==> src/rtl/min_cost_select.sv <==
// min_cost_select
// Winner-take-all disparity selector. Consumes one candidate cost per cycle
// (index 0..num_disp-1 for one pixel), keeps the strictly-lowest cost (ties
// keep the lower index) and emits one registered result per pixel.
// Candidate-order violations are reported on seq_err.
//
// Optional feature: define UNIQUENESS_CHECK_EN to track the second-best cost
// and flag ambiguous matches on disp_invalid (gap to the winner < uniq_margin).
// Without it disp_invalid is tied low.
//
// Ports:
//   clk, reset    clock, synchronous active-high reset
//   sum           candidate cost
//   in_coords     pixel coordinates {y, x}, taken from the index-0 candidate
//   blk_index_i   candidate index
//   sum_valid     candidate qualifier (no backpressure)
//   disp          winning index
//   disp_cost     winning cost
//   out_coords    coordinates of the completed pixel
//   disp_invalid  ambiguous-match flag
//   disp_valid    one-cycle result strobe
//   seq_err       one-cycle sequence-violation strobe
module min_cost_select #(
  parameter int num_disp    = 64,
  parameter int cost_bits   = 8,
  parameter int disp_bits   = (num_disp > 1) ? $clog2(num_disp) : 1,
  parameter int uniq_margin = 2
) (
  input  logic                 clk,
  input  logic                 reset,
  input  logic [cost_bits-1:0] sum,
  input  logic [15:0]          in_coords,
  input  logic [15:0]          blk_index_i,
  input  logic                 sum_valid,
  output logic [disp_bits-1:0] disp,
  output logic [cost_bits-1:0] disp_cost,
  output logic [15:0]          out_coords,
  output logic                 disp_invalid,
  output logic                 disp_valid,
  output logic                 seq_err
);

  localparam logic [15:0] LAST_IDX = 16'(num_disp - 1);

  typedef enum logic {IDLE, ACCUM} state_t;

  state_t               state;
  logic [15:0]          exp_idx;
  logic [cost_bits-1:0] best_cost;
  logic [disp_bits-1:0] best_idx;
  logic [15:0]          pix_coords;

  // Comparison against the running best is combinational so the last
  // candidate can win and land in the result register in the same cycle.
  logic                 take;
  logic [cost_bits-1:0] nxt_best_cost;
  logic [disp_bits-1:0] nxt_best_idx;
  logic                 ambiguous;

  always_comb begin
    take          = (sum < best_cost);
    nxt_best_cost = take ? sum : best_cost;
    nxt_best_idx  = take ? blk_index_i[disp_bits-1:0] : best_idx;
  end

`ifdef UNIQUENESS_CHECK_EN
  logic [cost_bits-1:0] second_cost;
  logic [cost_bits-1:0] nxt_second;
  logic [cost_bits-1:0] gap;

  // A displaced best becomes the runner-up; otherwise the candidate competes
  // for second place. second >= best always, so the subtraction never wraps.
  always_comb begin
    nxt_second = take ? best_cost : ((sum < second_cost) ? sum : second_cost);
    gap        = nxt_second - nxt_best_cost;
    ambiguous  = (int'(gap) < uniq_margin);
  end
`else
  always_comb ambiguous = 1'b0;
`endif

  always_ff @(posedge clk) begin
    if (reset) begin
      state        <= IDLE;
      exp_idx      <= '0;
      best_cost    <= '0;
      best_idx     <= '0;
      pix_coords   <= '0;
      disp         <= '0;
      disp_cost    <= '0;
      out_coords   <= '0;
      disp_invalid <= 1'b0;
      disp_valid   <= 1'b0;
      seq_err      <= 1'b0;
`ifdef UNIQUENESS_CHECK_EN
      second_cost  <= '0;
`endif
    end else begin
      disp_valid <= 1'b0;
      seq_err    <= 1'b0;
      case (state)
        IDLE: begin
          if (sum_valid) begin
            if (blk_index_i == 16'd0) begin
              best_cost  <= sum;
              best_idx   <= '0;
              pix_coords <= in_coords;
              exp_idx    <= 16'd1;
`ifdef UNIQUENESS_CHECK_EN
              second_cost <= '1;
`endif
              if (num_disp == 1) begin
                // Single-candidate pixel: the candidate is the result.
                disp         <= '0;
                disp_cost    <= sum;
                out_coords   <= in_coords;
                disp_invalid <= 1'b0;
                disp_valid   <= 1'b1;
                exp_idx      <= '0;
              end else begin
                state <= ACCUM;
              end
            end else begin
              seq_err <= 1'b1;
            end
          end
        end
        ACCUM: begin
          if (sum_valid) begin
            if (blk_index_i == exp_idx) begin
              best_cost <= nxt_best_cost;
              best_idx  <= nxt_best_idx;
              exp_idx   <= exp_idx + 16'd1;
`ifdef UNIQUENESS_CHECK_EN
              second_cost <= nxt_second;
`endif
              if (blk_index_i == LAST_IDX) begin
                disp         <= nxt_best_idx;
                disp_cost    <= nxt_best_cost;
                out_coords   <= pix_coords;
                disp_invalid <= ambiguous;
                disp_valid   <= 1'b1;
                exp_idx      <= '0;
                state        <= IDLE;
              end
            end else if (blk_index_i == 16'd0) begin
              // Early restart: abandon the partial pixel, begin a new one.
              seq_err    <= 1'b1;
              best_cost  <= sum;
              best_idx   <= '0;
              pix_coords <= in_coords;
              exp_idx    <= 16'd1;
`ifdef UNIQUENESS_CHECK_EN
              second_cost <= '1;
`endif
            end else begin
              seq_err <= 1'b1;
              exp_idx <= '0;
              state   <= IDLE;
            end
          end
        end
        default: state <= IDLE;
      endcase
    end
  end

endmodule

==> config.mk <==
export PLATFORM = asap7
export DESIGN_NAME = min_cost_select
export DESIGN_NICKNAME = d
export VERILOG_FILES = /design/src/rtl/min_cost_select.sv
export SDC_FILE = /design/constraint.sdc
export NUM_CORES = 1
export LEC_CHECK = 0
export BUFFER_PORTS_ARGS = -buffer_cell BUFx4_ASAP7_75t_R
export CAP_MARGIN = 40
export CORE_ASPECT_RATIO = 0.9
export CORE_MARGIN = 0.75
export CORE_UTILIZATION = 31
export CORNER = BC
export CTS_CLUSTER_SIZE = 40
export DETAILED_ROUTE_END_ITERATION = 10
export PLACE_DENSITY = 0.62
export SLEW_MARGIN = 20
export SYNTH_ARGS = -nofsm -noshare
export SYNTH_HDL_FRONTEND = slang
export SYNTH_SLANG_ARGS = --single-unit
export TNS_END_PERCENT = 100
==> constraint.sdc <==
# times in ps, capacitances in fF
create_clock -name clk -period 310 [get_ports clk]
set_input_delay 31 -clock clk [delete_from_list [all_inputs] [get_ports clk]]
set_output_delay 31 -clock clk [all_outputs]
set_load 1 [all_outputs]
==> results.py, run 1 <==
metrics = {
    "logic_synthesis": {
        "synth-async-reset-ratio_pct": 0,
        "synth_top_area_share_pct": 38.4,
        "ys_seq_area_share_pct": 38.4,
        "synthCells": 443,
        "yosysUniqueCellTypes": 39,
        "synth_fp_nets": 486,
        "synthFlopType": "DFFHQNx1",
        "ys_top_cells_by_area": "DFFHQNx1 38%, OA211x2 7.6%, NAND2x1 6.6%",
        "synth_area_per_cell_sq_um": 0.135,
        "yosysWarnings": 1,
        "syn_area_sq_um": 60.0,
        "ys_ff_latch": 79,
        "synth_largest_area_cell": "DFFHQNx1",
    },
    "sta": {
        "rsz0062_at_grt": "false",
        "fin_hold_ws_ps": 2.14,
        "fin_crit_sh_pct": 83.9,
        "skew_ps": 4.21,
        "hold_viol_final": 0,
        "max_freq_mhz": 3840,
        "maxSlewViolCount": 0,
        "post-route-min-period_ps": 260,
        "worstMarginPinSlew_ps": 78.6,
        "slew_headroom_pct": 75.4,
        "final-setup-viol-count": 0,
        "tns_ps": 0,
    },
    "routing": {
        "num_vias": 4064,
        "first_pass_iters": 4,
        "ant_nets": 0,
        "viasPerCell": 6.59,
        "drc": 0,
        "routedWlPerCell_microns": 1.90,
        "drt_iter0_drc": 56,
        "routed_wl_mm": 1.17,
    },
    "setup_path": {
        "crit_end": "disp[3]",
        "startpoint_type": "register",
        "r2r_start": "best_cost[7]",
        "critPathLaunch": "best_cost[7]",
        "arrival_ps": 301,
        "critPathMaxFanout": 13,
        "end_kind": "register",
        "cp.required_ps": 351,
        "crit_type": "reg2reg",
        "reg2regPathDepth": 6,
        "rrSetupSlack_ps": 50,
        "regToRegEndpoint": "disp[3]",
    },
    "run_status": {
        "status": "finished clean",
    },
    "die": {
        "die_area_sq_um": 238,
        "io_pins": 76,
        "coreArea_sq_um": 190,
        "die_h_microns": 14.7,
        "row_count": 48,
        "initial_core_util_pct": 31.6,
        "die_w_microns": 16.2,
    },
    "clock_network": {
        "postCtsSetupBuffers": 0,
        "tritoncts": "done",
        "ctsRootBufferMaster": "BUFx4",
        "clockBufferDepth": 2,
        "cts_buffers": 9,
        "clk_pin_slew_worst_paths_ps": 22,
        "htree_levels": 3,
        "clk_latency_ps": 50,
        "cts.repair.resized": 0,
        "cts.sinks": 79,
    },
    "global_route": {
        "grt_max_degree": 32,
        "grt_pass1_vias": 3792,
        "grt_pass1_wl_mm": 1.86,
        "grt_use_total_pct": 6.22,
        "grt-ovfl-total": 0,
    },
    "layout": {
        "layout-drive-gt1-share_pct": 39.3,
        "n_fill_cell": 922,
        "final-seq-area_sq_um": 23.0,
        "num_antenna_cells": 0,
        "syn_to_final_growth_pct": 20.4,
        "multi_input_area_sq_um": 32.5,
        "num-nets-final": 559,
        "post-route-util_pct": 38.1,
    },
    "place": {
        "io_buffer_count": 74,
        "gp_congestion": 0.532,
        "dp_hpwl_microns": 882,
    },
    "power": {
        "powerDensity_mw_per_mm2": 10300,
        "ir_drop_uv": 3720,
        "leakage_nw": 47.8,
    },
    "min_path": {
        "hold_class": "in2reg",
    },
    "job": {
        "max_cap_viol_count": 0,
    },
}
-- per-stage QoR --
step	std cells	area, sq um	setup slack [ps]	power [mW]
2_1_floorplan	443	60.0	81.8	0.429
3_3_place_gp	594	68.8	50.3	0.457
6_report	617	72.2	49.8	0.742
5_1_grt	617	72.2	42.5	0.763
3_5_place_dp	595	68.9	48.8	0.458
4_1_cts	614	72.0	51.5	0.747
-- worst min-delay path by stage --
stage,start,slack [ps],endpoint,cells after the start
global placement,disp_cost[4],43,disp_cost[4],1
finish,sum[6],2,best_cost[6],3
global route,in_coords[2],0.4,pix_coords[2],2
floorplan,sum_valid,31,seq_err,1
CTS,sum[0],0.2,best_cost[0],3
detailed placement,disp_cost[4],43,disp_cost[4],1
-- layer usage --
metal,routed length (microns),track usage (%),part of all wire (%),vias to the layer above
M1,-,-,-,1658
M2,493,14.6,42,2170
M3,540,11.4,46,195
M4,114,3.05,9.7,41
M5,24,1.39,2.0,0
M6,0,0,0,0
M7,0,0,0,-
-- layout make-up --
type	count	area share (%)
multi-input combinational	288	45.0
sequential	79	31.9
timing repair buffer	88	12.3
tap	96	3.88
inverter	49	2.97
clock inverter	6	2.08
clock buffer	10	1.88
tie	1	0.0606
-- cell usage in the layout (no fill, tap or decap), types with 2 or more instances in the layout --
| master | n |
|---|---|
| DFFHQNx1 | 79 |
| AND2x4 | 3 |
| BUFx3 | 5 |
| XOR2x2 | 5 |
| AND3x1 | 21 |
| NOR2x1 | 14 |
| NAND2x1 | 45 |
| OA21x2 | 15 |
| INVx1 | 49 |
| OR2x2 | 11 |
| BUFx4 | 83 |
| AOI21x1 | 8 |
| AND3x4 | 5 |
| AOI221x1 | 6 |
| AO21x1 | 20 |
| XNOR2x1 | 12 |
| OR3x1 | 13 |
| XNOR2x2 | 9 |
| AND2x2 | 7 |
| NOR3x1 | 2 |
| BUFx6f | 3 |
| BUFx2 | 6 |
| OR5x1 | 4 |
| OAI21x1 | 12 |
| AND4x1 | 3 |
| OR4x1 | 20 |
| AOI211x1 | 4 |
| OA211x2 | 39 |
| CKINVDCx5p33 | 3 |
-- state kept, by name, indices dropped and copies added, names as in the netlist --
register and count:
disp 6, out_coords 16, best_cost 8, state 1, seq_err 1, disp_cost 8
pix_coords 16, disp_valid 1, best_idx 6, exp_idx 16
-- worst max-delay path: stages, from the launching register on --
cell and delay, ps:
DFFHQNx1 52, XNOR2x2 31, OR5x1 32, AO21x1 40, NAND2x1 52, AO21x1 25, OA21x2 17
-- synthesized netlist by cell type (all sizes together) (10+ instances only) --
cell    number
XNOR2       21
AND2        10
OR2         11
INV         49
DFFHQN      79
NAND2       45
BUF         26
OAI21       12
AO21        20
OR4         21
NOR2        14
OA211       39
OA21        15
AND3        26
OR3         13
-- where the power goes --
part | switching [mW] | leakage (nW) | internal, mW
Sequential | 0.0000752 | 13.0 | 0.381
Combinational | 0.0295 | 33.1 | 0.0327
Clock | 0.168 | 1.69 | 0.131
-- cell families after synthesis --
kind of cell             count (synthesis)  share of synthesized area [%]
other                                    1                         0.0729
AND/OR/NAND/NOR                        152                           25.0
buffers and inverters                   75                           7.41
flip-flops                              79                           38.4
AO/OA/AOI/OAI                          109                           21.6
XOR/XNOR                                26                           7.24
adder cells (fa/ha/maj)                  1                          0.219
-- timing repair --
item,CTS,global route
setup endpoints to repair,0,0
hold endpoints to repair,4,3
hold buffers,3,3
Note: power is estimated with default switching activity, not from simulation.
==> run 2, diff against run 1 <==
--- a/config.mk
+++ b/config.mk
@@ -5,6 +5,7 @@
 export SDC_FILE = /design/constraint.sdc
 export NUM_CORES = 1
 export LEC_CHECK = 0
+export ABC_AREA = 1
 export BUFFER_PORTS_ARGS = -buffer_cell BUFx4_ASAP7_75t_R
 export CAP_MARGIN = 40
 export CORE_ASPECT_RATIO = 0.9
@@ -13,7 +14,7 @@
 export CORNER = BC
 export CTS_CLUSTER_SIZE = 40
 export DETAILED_ROUTE_END_ITERATION = 10
-export PLACE_DENSITY = 0.62
+export PLACE_DENSITY = 0.61
 export SLEW_MARGIN = 20
 export SYNTH_ARGS = -nofsm -noshare
 export SYNTH_HDL_FRONTEND = slang
==> constraint.sdc (replaced) <==
# times in ps, capacitances in fF
create_clock -name clk -period 250 [get_ports clk]
set_input_delay 25 -clock clk [delete_from_list [all_inputs] [get_ports clk]]
set_output_delay 25 -clock clk [all_outputs]
set_load 1 [all_outputs]
==> run 2 against run 1 <==
Effect of this change:
- synthesized area is 25% higher
- sequential power grew 25%
- core utilization fell by 1.3 points
- via count grew 19%
- die area is 23% higher
- sequential cell count is the same
- fmax up 15%
- clock-buffer cell count up 2
- critical path depth increased by 4
- register-to-register slack got worse by 27 ps
==> results.py, run 2 <==
metrics = {
    "power": {
        "ir_drop_uv": 3110,
        "leakage_nw": 56.7,
        "powerDensity_mw_per_mm2": 11000,
    },
    "place": {
        "dp_hpwl_mm": 1.07,
        "place_area_sq_um": 84.7,
        "gp_congestion": 0.527,
        "io_buffer_count": 74,
        "place_inst": 774,
        "dp_slack_ps": 21.5,
    },
    "setup_path": {
        "startpoint_type": "register",
        "regToRegEndpoint": "out_coords[5]",
        "rrSetupSlack_ps": 23,
        "reg2regPathDepth": 10,
        "end_kind": "register",
        "arrival_ps": 264,
        "r2r_start": "exp_idx[4]",
        "cp.required_ps": 287,
        "crit_type": "reg2reg",
        "critPathMaxFanout": 30,
    },
    "layout": {
        "final_common_cell": "NOR2x1",
        "layout_common_cells": "106 x NOR2x1, 92 x NAND2x1, 83 x BUFx4",
        "post-route-util_pct": 36.8,
        "syn_to_final_growth_pct": 16.9,
        "num-nets-final": 737,
        "final_cell_area_sq_um": 87.8,
        "num_antenna_cells": 0,
        "layout-drive-gt1-share_pct": 28.4,
        "stdcell_count": 806,
        "top_regs": "exp_idx: 16 flops, out_coords: 16 flops, pix_coords: 16 flops",
    },
    "sta": {
        "maxSlewViolCount": 0,
        "post-route-min-period_ps": 227,
        "final-setup-viol-count": 0,
        "slew_headroom_pct": 76.2,
        "skew_ps": 5.11,
        "fin_ws_ps": 23.2,
        "fin_crit_sh_pct": 90.7,
        "hold_viol_final": 0,
        "rsz0062_at_grt": "false",
        "worstMarginPinSlew_ps": 76.3,
        "max_freq_mhz": 4410,
        "tns_ps": 0,
    },
    "logic_synthesis": {
        "synth_largest_area_cell": "DFFHQNx1",
        "synth_area_per_cell_sq_um": 0.125,
        "ys_top_cells_by_count": "106 x NOR2x1, 92 x NAND2x1, 79 x DFFHQNx1",
        "yosys.area_share.adder_pct": 0.349,
        "yosysWarnings": 1,
        "synth_most_common_cell": "NOR2x1",
        "synth-async-reset-ratio_pct": 0,
        "yosysUniqueCellTypes": 29,
        "synthCells": 601,
        "synthFlopType": "DFFHQNx1",
        "yosys.area_share.simple_pct": 29.5,
        "synth_comb_area_leader": "simple AND/OR/NAND/NOR gates",
        "ys_seq_area_share_pct": 30.7,
        "ys_top_cells_by_area": "DFFHQNx1 31%, NOR2x1 12%, NAND2x1 11%",
        "synth_top_area_share_pct": 30.7,
        "ys_ff_latch": 79,
        "synth_xor_area_share_pct": 8.99,
        "synth_compound_area_share_pct": 22.2,
        "syn_area_sq_um": 75.1,
        "synth_fp_nets": 644,
    },
    "min_path": {
        "hold_depth": 3,
        "min-delay-start": "reset",
        "hold_class": "in2reg",
        "min_to": "best_idx[0]",
    },
    "routing": {
        "routed_wl_mm": 1.38,
        "first_pass_iters": 4,
        "drc": 0,
        "ant_nets": 0,
        "routedWlPerCell_microns": 1.71,
        "drt_iter0_drc": 71,
        "num_vias": 4837,
        "viasPerCell": 6.00,
    },
    "clock_network": {
        "cts_buffers": 9,
        "postCtsHoldBufs": 17,
        "htree_levels": 3,
        "cts.repair.resized": 0,
        "cts.sinks": 79,
        "clk_pin_slew_worst_paths_ps": 20,
        "ctsRootBufferMaster": "BUFx4",
        "clk_latency_ps": 51,
        "tritoncts": "done",
        "postCtsSetupBuffers": 0,
        "clockBufferDepth": 2,
    },
    "job": {
        "max_cap_viol_count": 0,
    },
    "global_route": {
        "grt-ovfl-total": 0,
        "grt_pass1_vias": 4619,
        "grt_pass1_wl_mm": 2.23,
        "grt_use_total_pct": 6.04,
        "grt_max_degree": 31,
    },
    "die": {
        "die_h_microns": 16.3,
        "initial_core_util_pct": 31.5,
        "io_pins": 76,
        "die_area_sq_um": 291,
        "die_w_microns": 17.9,
        "coreArea_sq_um": 239,
        "row_count": 54,
    },
    "run_status": {
        "status": "finished clean",
    },
}
==> run 2: metal layers <==
layer  GRT usage [%]  wire (microns)  up-vias
M7                 0               0        -
M6                 0               0        0
M5              1.53              35        0
M4              1.87              84       47
M3              10.9             608      159
M2              15.3             650     2564
M1                 -               -     2067
==> run 2: worst max path at each step <==
stage	startpoint	depth (start not counted)	end	slack, ps
5_1_grt	exp_idx[4]	10	out_coords[5]	13
3_3_place_gp	exp_idx[0]	10	exp_idx[13]	24
6_report	exp_idx[4]	10	out_coords[5]	23
4_1_cts	exp_idx[4]	10	disp[3]	25
3_5_place_dp	exp_idx[4]	9	exp_idx[10]	21
2_1_floorplan	exp_idx[0]	11	best_cost[3]	31
==> run 2: metrics by stage <==
stage	hold slack (ps)	power, mW
after detailed placement	38.0	0.634
after CTS	0.998	0.971
after floorplan	27.4	0.592
final	2.89	0.961
after global routing	0.346	0.988
after global placement	37.8	0.634
==> run 2: worst max-delay path, cell delays in order (launching register included) <==
cell	delay, ps
DFFHQNx1	53
XOR2x2	33
NAND2x1	8
NOR2x1	9
NAND2x1	10
NOR2x2	14
NAND2x2	11
NOR2x2	12
BUFx6f	22
OAI21x1	14
AOI21x1	12
==> run 2: cell families (layout without fill, tap and decap cells) <==
kind of cell	Yosys count	count (layout)
buffers and inverters	96	193
AOI/OAI and AO/OA	148	148
other	1	1
adders and majority gates	2	2
and+or+nand+nor	233	233
xor gates and xnor gates	42	42
DFF	79	79
==> run 2: cell type report <==
class                      count  area (sq um)
multi-input combinational    425          45.9
sequential                    79          23.0
fill                        1215           151
clock inverter                 3         0.292
clock buffer                  12          1.50
timing repair buffer         113          10.9
inverter                      65          2.92
tie                            1        0.0437
tap                          108          3.15
==> run 2: report_power, final <==
group          leakage (nW)  total [mW]  internal, mW  switching (mW)
combinational          42.2       0.143        0.0661          0.0769
sequential             13.0       0.477         0.476         0.00139
clock                  1.46       0.341         0.158           0.182
==> run 3, diff against run 2 <==
--- a/config.mk
+++ b/config.mk
@@ -10,11 +10,12 @@
 export CAP_MARGIN = 40
 export CORE_ASPECT_RATIO = 0.9
 export CORE_MARGIN = 0.75
-export CORE_UTILIZATION = 31
+export CORE_UTILIZATION = 55
 export CORNER = BC
 export CTS_CLUSTER_SIZE = 40
 export DETAILED_ROUTE_END_ITERATION = 10
-export PLACE_DENSITY = 0.61
+export HOLD_SLACK_MARGIN = 6.0
+export PLACE_DENSITY = 0.89
 export SLEW_MARGIN = 20
 export SYNTH_ARGS = -nofsm -noshare
 export SYNTH_HDL_FRONTEND = slang
==> run 3 against run 2 <==
Effect of this change:
- register-to-register slack worse by 3 ps
- clock power up 9.1%
- die area shrank 40%
- total power grew 3.7%
==> results.py, run 3 (synthesis gave the netlist of run 2 again) <==
metrics = {
    "routing": {
        "drt_iter0_drc": 27,
        "ant_nets": 0,
        "routed_wl_mm": 1.33,
        "routedWlPerCell_microns": 1.67,
        "first_pass_iters": 3,
        "drc": 0,
        "viasPerCell": 6.46,
        "num_vias": 5137,
    },
    "power": {
        "power.switching_mw": 0.288,
        "p_total_mw": 0.997,
        "pwr-share-seq_pct": 47.8,
        "ir_drop_uv": 5170,
        "powerDensity_mw_per_mm2": 11200,
        "p_int_mw": 0.709,
        "clkPwrFrac_pct": 37.3,
        "leakage_nw": 57.3,
        "combPwrFrac_pct": 14.9,
        "p_sw_share_pct": 28.9,
    },
    "global_route": {
        "grt_use_total_pct": 9.59,
        "grt_max_degree": 33,
        "grt_pass1_wl_mm": 2.21,
        "grt-ovfl-total": 0,
        "grt_pass1_vias": 4969,
    },
    "die": {
        "die_h_microns": 12.6,
        "io_pins": 76,
        "row_count": 40,
        "coreArea_sq_um": 132,
        "die_w_microns": 13.8,
        "die_area_sq_um": 174,
        "initial_core_util_pct": 56.7,
    },
    "layout": {
        "num_antenna_cells": 0,
        "stdcell_count": 795,
        "final-seq-area_sq_um": 23.0,
        "layout-drive-gt1-share_pct": 30.1,
        "final_common_cell": "NOR2x1",
        "n_fill_cell": 638,
        "multi_input_area_sq_um": 45.9,
        "syn_to_final_growth_pct": 18.5,
        "top_regs": "exp_idx: 16 flops, out_coords: 16 flops, pix_coords: 16 flops",
        "layout_common_cells": "106 x NOR2x1, 92 x NAND2x1, 83 x BUFx4",
        "num-nets-final": 753,
    },
    "place": {
        "dp_hpwl_mm": 1.03,
        "place_inst": 744,
        "gp_congestion": 0.575,
        "io_buffer_count": 74,
    },
    "setup_path": {
        "r2r_start": "exp_idx[3]",
        "cp_slowest_stage_delay_ps": 51,
        "cp.required_ps": 289,
        "critPathLaunch": "exp_idx[3]",
        "crit_chain": "XOR2x2 -> NAND2x1 -> NOR2x1 -> NAND2x1 -> NOR2x2 -> NAND2x2 -> NOR2x2 -> BUFx3 -> OAI21x1 -> AOI21x1",
        "arrival_ps": 268,
        "critPathMaxFanout": 23,
        "critPathBufInv": 1,
        "critical-path-top-delay-family": "simple AND/OR/NAND/NOR gates",
        "crit_type": "reg2reg",
        "end_kind": "register",
        "startpoint_type": "register",
        "crit_slowest_cell": "DFFHQNx1",
    },
    "clock_network": {
        "postCtsSetupBuffers": 0,
        "ctsRootBufferMaster": "BUFx4",
        "postCtsHoldBufs": 35,
        "cts.repair.resized": 0,
        "tritoncts": "done",
        "clk_pin_slew_worst_paths_ps": 22,
        "cts_buffers": 9,
        "clockBufferDepth": 2,
        "htree_levels": 3,
        "clk_latency_ps": 50,
        "cts.sinks": 79,
    },
    "sta": {
        "post-route-min-period_ps": 230,
        "worstMarginPinSlew_ps": 69.5,
        "rsz0062_at_grt": "false",
        "maxSlewViolCount": 0,
        "hold_viol_final": 0,
        "final-setup-viol-count": 0,
        "skew_ps": 4.52,
        "fin_crit_sh_pct": 91.9,
        "max_freq_mhz": 4350,
        "tns_ps": 0,
        "slew_headroom_pct": 78.3,
    },
    "run_status": {
        "status": "finished clean",
    },
    "job": {
        "max_cap_viol_count": 0,
    },
    "min_path": {
        "hold_class": "in2reg",
        "min-delay-start": "sum[0]",
    },
}
run 3: changes by cell type in the layout (fill, tap and decap cells not counted), sizes merged:
cell and delta:
CKINVDC +3, BUF +14
run 3: worst paths after layout:
check / to / slack [ps] / depth (start not counted)
setup reg to reg: out_coords[14] / 20 / 10
hold / removal: best_cost[0] / 7 / 5
setup / recovery: out_coords[14] / 20 / 10
hold reg to reg: out_coords[0] / 35 / 1
run 3: worst reg2reg max path: cells and delay by family, from the launching register on:
family / cells / stage delay [ps]
buffers and inverters: 1 / 36
flip-flops: 1 / 51
AO/OA/AOI/OAI: 2 / 32
AND/OR/NAND/NOR: 6 / 70
XOR/XNOR: 1 / 30
run 3: final cells by class:
class	instances	area share, %
Multi-Input combinational cell	425	51.6
Sequential cell	79	25.9
Timing Repair Buffer	129	13.6
Inverter	65	3.28
Tap cell	80	2.62
Clock buffer	10	1.52
Clock inverter	6	1.49
Tie cell	1	0.0492
run 3: power groups by stage:
stage	combinational (mW)	clock, mW	sequential (mW)
CTS	0.149	0.375	0.477
floorplan	0.0961	0	0.496
detailed placement	0.137	0	0.496
global placement	0.135	0	0.496
finish	0.149	0.372	0.477
global route	0.154	0.388	0.477
run 3: routing by layer:
| metal | wire [microns] | global-route usage [%] |
|---|---|---|
| M7 | 0 | 0 |
| M6 | 0 | 0 |
| M5 | 34 | 2.27 |
| M4 | 127 | 3.43 |
| M3 | 666 | 20.0 |
| M2 | 498 | 20.9 |
run 3: per-stage QoR:
step	util [%]	hold WS, ps	instance area [sq um]	setup slack (ps)
after floorplan	-	27.4	75.1	30.8
after global placement	63.2	37.3	83.7	23.0
after detailed placement	63.2	38.1	83.7	19.0
after CTS	67.2	6.57	89.0	22.4
after global routing	67.2	6.93	89.0	12.2
final	67.2	7.33	89.0	20.3
